$ cat src/rtl/lfsr_sat_counter.sv
// Saturating up-counter with synchronous clear; holds at all-ones instead of wrapping.
module lfsr_sat_counter #(
  parameter int WIDTH = 16
) (
  input  logic             clk,
  input  logic             clr,
  input  logic             en,
  output logic [WIDTH-1:0] count
);

  logic [WIDTH-1:0] count_q;
  logic [WIDTH-1:0] count_d;

  always_comb begin
    count_d = count_q;
    if (en && (count_q != '1)) begin
      count_d = count_q + WIDTH'(1);
    end
  end

  always_ff @(posedge clk) begin
    if (clr) begin
      count_q <= '0;
    end else begin
      count_q <= count_d;
    end
  end

  assign count = count_q;

endmodule

$ cat config.mk
export PLATFORM = ihp-sg13g2
export DESIGN_NAME = lfsr_sat_counter
export DESIGN_NICKNAME = d
export VERILOG_FILES = /design/src/rtl/lfsr_sat_counter.sv
export SDC_FILE = /design/constraint.sdc
export NUM_CORES = 1
export LEC_CHECK = 0
export BUFFER_PORTS_ARGS = -buffer_cell sg13g2_buf_2
export CORE_ASPECT_RATIO = 0.75
export CORE_MARGIN = 20
export CORE_UTILIZATION = 28
export CTS_BUF_LIST = sg13g2_buf_8
export DETAILED_ROUTE_END_ITERATION = 16
export PLACE_DENSITY = 0.59
export SYNTH_ARGS = -nofsm -noshare
export SYNTH_HDL_FRONTEND = slang
export SYNTH_SLANG_ARGS = --single-unit
export TNS_END_PERCENT = 5
$ cat constraint.sdc
create_clock -name clk -period 1 [get_ports clk]
set_input_delay 0.1 -clock clk [delete_from_list [all_inputs] [get_ports clk]]
set_output_delay 0.1 -clock clk [all_outputs]
set_load 0.01 [all_outputs]
==> out/qor.yml, run 1 <==
global_route:
  grt_pass1_wl_um: 5292
  grt_max_degree: 9
  antenna_found_initial: 0
  grt_pass1_vias: 903
  grt_remaining_overflow: 0
  grt_usage: 0.03658
logic_synthesis:
  synth_area_leaders: "dfrbpq_1, a21oi_1, o21ai_1, nand3_1, nand4_1"
  syn_area_per_cell_um2: 16.37
  synth_top_area_cell: "dfrbpq_1"
  synth_cell_types: 24
  yosysTopAreaCellShare: 0.4988
  yosysSeqAreaShare: 0.4988
  ys_warn_count: 1
  synthCells: 96
  synth_area_mm2: 0.001571
  synth.ff_latch_count: 16
clocking:
  clock_path_buffers: 2
  clock-sinks: 16
  htree_levels: 2
  numCtsBuffers: 5
  cts_tree: "built"
  clock_latency_ps: 140
  cts_root_buffer: "buf_8"
  clkTransAtPathRegs_ps: 20
worst_setup_path:
  critPathKind: "flip-flop to flip-flop"
  cp.required_ps: 1020
  crit_arrival_ps: 1010
  crit_start: "count[5]"
  startpoint_type: "flip-flop"
  crit_fanout: 4
  rr_worst_depth: 5
  r2r-start: "count[5]"
  slowest_stage: "dfrbpq_2"
  cp-end-kind: "flip-flop"
  slowest_delay_ps: 180
  worstPathCellList: "nand4_1 > buf_2 > nor3_2 > and2_1 > mux2_1"
power_and_ir_drop:
  p_seq_frac: 0.591
  sw_frac_of_total: 0.1503
  power_density_mw_per_mm2: 668.2
  p_sw_mw: 0.2236
  p_comb_frac: 0.026
  peakVddDrop_uv: 5050
  pwr-share-clk: 0.382
  leakage_nw: 194.0
  internal_power_mw: 1.264
routing:
  viasPerCell: 5.244
  wire_per_inst_um: 20.12
  drc: 0
  metal4WireLength_um: 67
  wl_metal3_um: 1523
  metal2Wirelength_um: 1710
  routed_wirelength_um: 3300
  drt_iter0_markers: 68
  drtAntennaViolNets: 0
  dr.pass1.iters: 4
  vias: 860
timing:
  rsz0062_at_grt: "true"
  finalSetupViolations: 0
  fin_tns_setup_ps: 0
  maxSlewHeadroom: 0.9110
  fin_hold_ws_ps: 129.0
  worst_pin_slew_ps: 223.1
  fin_skew_ps: 2.803
  clock.fmax_mhz: 1016
  period_minus_slack_ps: 984.7
  drv_fanout: 0
  finalCritPeriodShare: 0.9847
  slew_violations: 0
  hold_violations: 0
cells_and_area:
  final_cells: 164
  insertedDiodeCount: 0
  syn_to_final_growth_pct: 41.69
  largest_reg_flops: 16
  nNetsFinal: 166
  drive_above_1_share: 0.2622
  fin_area_mm2: 0.002226
floorplan:
  die_h_um: 104.9
  io_pins: 19
  die_w_um: 126.5
  rows: 16
  die-area_mm2: 0.01327
  coreArea_mm2: 0.005196
  taps: 0
  start_util: 0.3024
place:
  placed_cell_area_mm2: 0.002034
  gp_congestion: 0.4889
  port_buffers: 18
  dp_hpwl_um: 2546
  placed_cells: 153
run_status:
  status: "finished clean"
min_path:
  hold_start: "clr"
  holdPathStages: 2
  hold_class: "input port to flip-flop"
run:
  cap_violations: 0
-- logic make-up (layout without fill, tap and decap cells) --
kind of cell / Yosys count / in the layout / synth area share
AOI/OAI and AO/OA: 23 / 23 / 0.1351
DFF: 16 / 16 / 0.4988
and+or+nand+nor: 46 / 46 / 0.3014
other: 1 / 16 / 0.004619
buffers and inverters: 7 / 60 / 0.02540
muxes: 3 / 3 / 0.03464
-- what timing repair did --
action | in CTS | in global routing
cloned | 0 | 0
setup buffers | 0 | 3
endpoints found under the hold margin | 0 | 0
pin swaps | 3 | 14
endpoints found under the setup margin | 7 | 16
resized for setup | 1 | 7
hold buffers | 0 | 0
-- placed cells by master, fill, tap and decap left out, types with 2 or more instances in the layout --
master / instances
dfrbpq_2: 7
nor4_1: 2
a21oi_1: 8
and3_1: 2
nand4_1: 5
and2_1: 4
mux2_1: 3
a21oi_2: 4
nand3_1: 7
tiehi: 16
and4_1: 3
buf_8: 5
buf_2: 20
nor2b_1: 4
o21ai_1: 10
inv_1: 9
dfrbpq_1: 9
buf_4: 2
nor3_1: 2
buf_1: 24
nand2_1: 4
nor3_2: 2
nor2_1: 6
-- layer usage --
metal / vias to the layer above / track usage / share of wire
Metal3: 14 / 0.06188 / 0.46
Metal1: 483 / - / -
Metal4: 0 / 0.0007249 / 0.020
Metal5: - / 0 / 0
Metal2: 363 / 0.08699 / 0.52
-- final timing paths --
| check | end | slack, ps |
|---|---|---|
| max | count[11] | 20 |
| min | count[15] | 130 |
| max reg2reg | count[11] | 20 |
| min reg2reg | count[10] | 380 |
-- per-stage QoR --
step	utilization	setup WS, ps	power, mW
after floorplan	-	-1.431	0.9053
after global placement	0.3914	-5.564	0.9222
after detailed placement	0.3914	-14.06	0.9226
after CTS	0.4176	-2.496	1.507
after global routing	0.4284	-60.52	1.533
final	0.4284	15.31	1.488
-- worst max-delay path, delay by kind of cell, from the launching register on --
family | cells | cell delay [ps]
buffers and inverters | 1 | 120
DFF | 1 | 180
and+or+nand+nor | 3 | 410
muxes | 1 | 160
-- cell usage after synthesis (all sizes together) --
master,number
a21o,1
a21oi,12
and2,4
and3,2
and4,3
buf,1
dfrbpq,16
inv,6
mux2,3
nand2,5
nand2b,1
nand3,7
nand3b,1
nand4,5
nor2,6
nor2b,4
nor3,4
nor4,3
o21ai,10
or3,1
tiehi,1
-- final cells by class --
type	count	area, µm²
Fill cell	337	2970
Sequential cell	16	796.5
Multi-Input combinational cell	72	762.0
Timing Repair Buffer	46	384.7
Clock buffer	5	117.9
Tie cell	16	116.1
Inverter	6	32.66
Clock inverter	3	16.33
-- power groups by stage --
stage	combinational, mW	clock (mW)	sequential, mW
global placement	0.0361	0	0.886
detailed placement	0.0367	0	0.886
CTS	0.0371	0.590	0.879
global route	0.0443	0.608	0.880
finish	0.0389	0.569	0.880
floorplan	0.0174	0	0.888
Power figures use the tool's default switching activity.
==> run 2, diff against run 1 <==
--- a/config.mk
+++ b/config.mk
@@ -12,6 +12,7 @@
 export CTS_BUF_LIST = sg13g2_buf_8
 export DETAILED_ROUTE_END_ITERATION = 16
 export PLACE_DENSITY = 0.59
+export RECOVER_POWER = 25
 export SYNTH_ARGS = -nofsm -noshare
 export SYNTH_HDL_FRONTEND = slang
 export SYNTH_SLANG_ARGS = --single-unit
==> run 2 against run 1 <==
- die area is the same
- count of clock-buffer cells in the layout is the same
- sequential power is essentially flat
- largest cell class unchanged
==> out/qor.yml, run 2 (synthesized netlist as in run 1, its figures left out) <==
floorplan:
  io_pins: 19  # unchanged
  rows: 16  # unchanged
  taps: 0  # unchanged
  die_w_um: 126.5  # unchanged
  die_h_um: 104.9  # unchanged
  coreArea_mm2: 0.005196  # unchanged
  die-area_mm2: 0.01327  # unchanged
  start_util: 0.3024  # unchanged
place:
  dp_hpwl_um: 2546  # unchanged
  port_buffers: 18  # unchanged
  placed_cells: 153  # unchanged
  gp_congestion: 0.4889  # unchanged
  pre_cts_ws_ps: -14.06  # unchanged
clocking:
  clock-sinks: 16  # unchanged
  clock_latency_ps: 140  # about the same
  cts_root_buffer: "buf_8"
  cts_tree: "built"
  numCtsBuffers: 5  # unchanged
  clkTransAtPathRegs_ps: 20  # about the same
  clock_path_buffers: 2  # unchanged
  htree_levels: 2  # unchanged
  cts_hold_buf: 0  # unchanged
routing:
  drc: 0  # unchanged
  metal2Wirelength_um: 1702  # -0.47%
  metal4WireLength_um: 64  # -4.5%
  drt_iter0_markers: 70  # +2.9%
  viasPerCell: 5.280  # +0.70%
  wl_metal3_um: 1525  # +0.13%
  vias: 866  # +0.70%
  routed_wirelength_um: 3292  # -0.24%
  dr.pass1.iters: 4  # unchanged
  wire_per_inst_um: 20.07  # -0.24%
  drtAntennaViolNets: 0  # unchanged
cells_and_area:
  final_cells: 164  # unchanged
  drive_above_1_share: 0.2500  # -0.01220
  utilization: 0.4277  # -0.0006990
  insertedDiodeCount: 0  # unchanged
  nNetsFinal: 166  # unchanged
  num-fill-cells: 338  # +0.30%
  syn_to_final_growth_pct: 41.46
  layout_commonest_cell: "buf_1"
  final_cell_mix: "buf_1, buf_2, tiehi, o21ai_1"
  largest_reg_flops: 16  # unchanged
run:
  cap_violations: 0  # unchanged
timing:
  slew_violations: 0  # unchanged
  fin_skew_ps: 2.638  # -0.1646 ps
  clock.fmax_mhz: 1022  # +0.66%
  fin_tns_setup_ps: 0  # unchanged
  rsz0062_at_grt: "true"
  worst_pin_slew_ps: 217.6  # -5.462 ps
  maxSlewHeadroom: 0.9132  # +0.002178
  finalCritPeriodShare: 0.9782  # -0.006470
  finalSetupViolations: 0  # unchanged
  drv_fanout: 0  # unchanged
  setup_ws_ps: 21.78  # +6.470 ps
  hold_violations: 0  # unchanged
  period_minus_slack_ps: 978.2  # -6.470 ps
worst_setup_path:
  path_delay_family: "simple AND/OR/NAND/NOR gates"
  crit_fanout: 4  # unchanged
  ff2ff_setup_slack_ps: 20  # about the same
  slowest_delay_ps: 180  # about the same
  critPathKind: "flip-flop to flip-flop"
  startpoint_type: "flip-flop"
  slowest_stage: "dfrbpq_2"
  cp-end-kind: "flip-flop"
  critPathBufInv: 1  # unchanged
  cp.required_ps: 1020  # about the same
  crit_arrival_ps: 1000  # about the same
  worstPathCellList: "nand4_1 > buf_2 > nor3_2 > and2_1 > mux2_1"
global_route:
  grt_usage: 0.03658  # unchanged
  grt_max_degree: 9  # unchanged
  antenna_found_initial: 0  # unchanged
  grt_remaining_overflow: 0  # unchanged
  grt_pass1_wl_um: 5292  # unchanged
  grt_pass1_vias: 903  # unchanged
power_and_ir_drop:
  power_density_mw_per_mm2: 669.1  # +0.13%
  leakage_nw: 193.8  # about the same
  peakVddDrop_uv: 5049  # about the same
min_path:
  hold_class: "input port to flip-flop"
run_status:
  status: "finished clean"
-- run 2: changes by cell type in the layout (fill, tap and decap cells not counted) --
cell,previous run,this run
buf_2,20,18
buf_1,24,26
-- run 2: final timing paths --
check | depth (start not counted) | from | endpoint
hold / removal | 2 | clr | count[15]
setup reg to reg | 5 | count[5] | count[11]
hold reg to reg | 3 | count[10] | count[10]
setup / recovery | 5 | count[5] | count[11]
-- run 2: area by class of cell --
type                    instances  area (µm²)  area share
clock buffers                   5       117.9     0.05306
clock inverters                 3       16.33    0.007347
inverters                       6       32.66     0.01469
multi-input cells              72       762.0      0.3429
flip-flops and latches         16       796.5      0.3584
tie cells                      16       116.1     0.05224
repair buffers                 46       381.0      0.1714
-- run 2: routing by layer --
metal,GRT usage,part of all wire,vias to the layer above
Metal5,0,0,-
Metal4,0.0007249,0.019,0
Metal3,0.06188,0.46,14
Metal2,0.08699,0.52,369
Metal1,-,-,483
-- run 2: stage by stage --
stage | power, mW | hold WS [ps] | cell area [µm²]
after global routing | 1.533 | 137.0 | 2223
after CTS | 1.507 | 125.4 | 2170
after floorplan | 0.9053 | 230.5 | 1687
final | 1.487 | 129.5 | 2223
after global placement | 0.9222 | 269.9 | 2034
after detailed placement | 0.9226 | 276.4 | 2034
-- run 2: power by group --
part / switching, mW / internal [mW]
Combinational: 0.0275 / 0.0114
Sequential: 0.00384 / 0.876
Clock: 0.192 / 0.376
Total: 0.223 / 1.26
-- run 2: timing repair --
| item | CTS | global route |
|---|---|---|
| setup buffers | 0 | 3 |
| setup endpoints to repair | 7 | 16 |
| pin swaps | 3 | 14 |
| resized for setup | 1 | 7 |
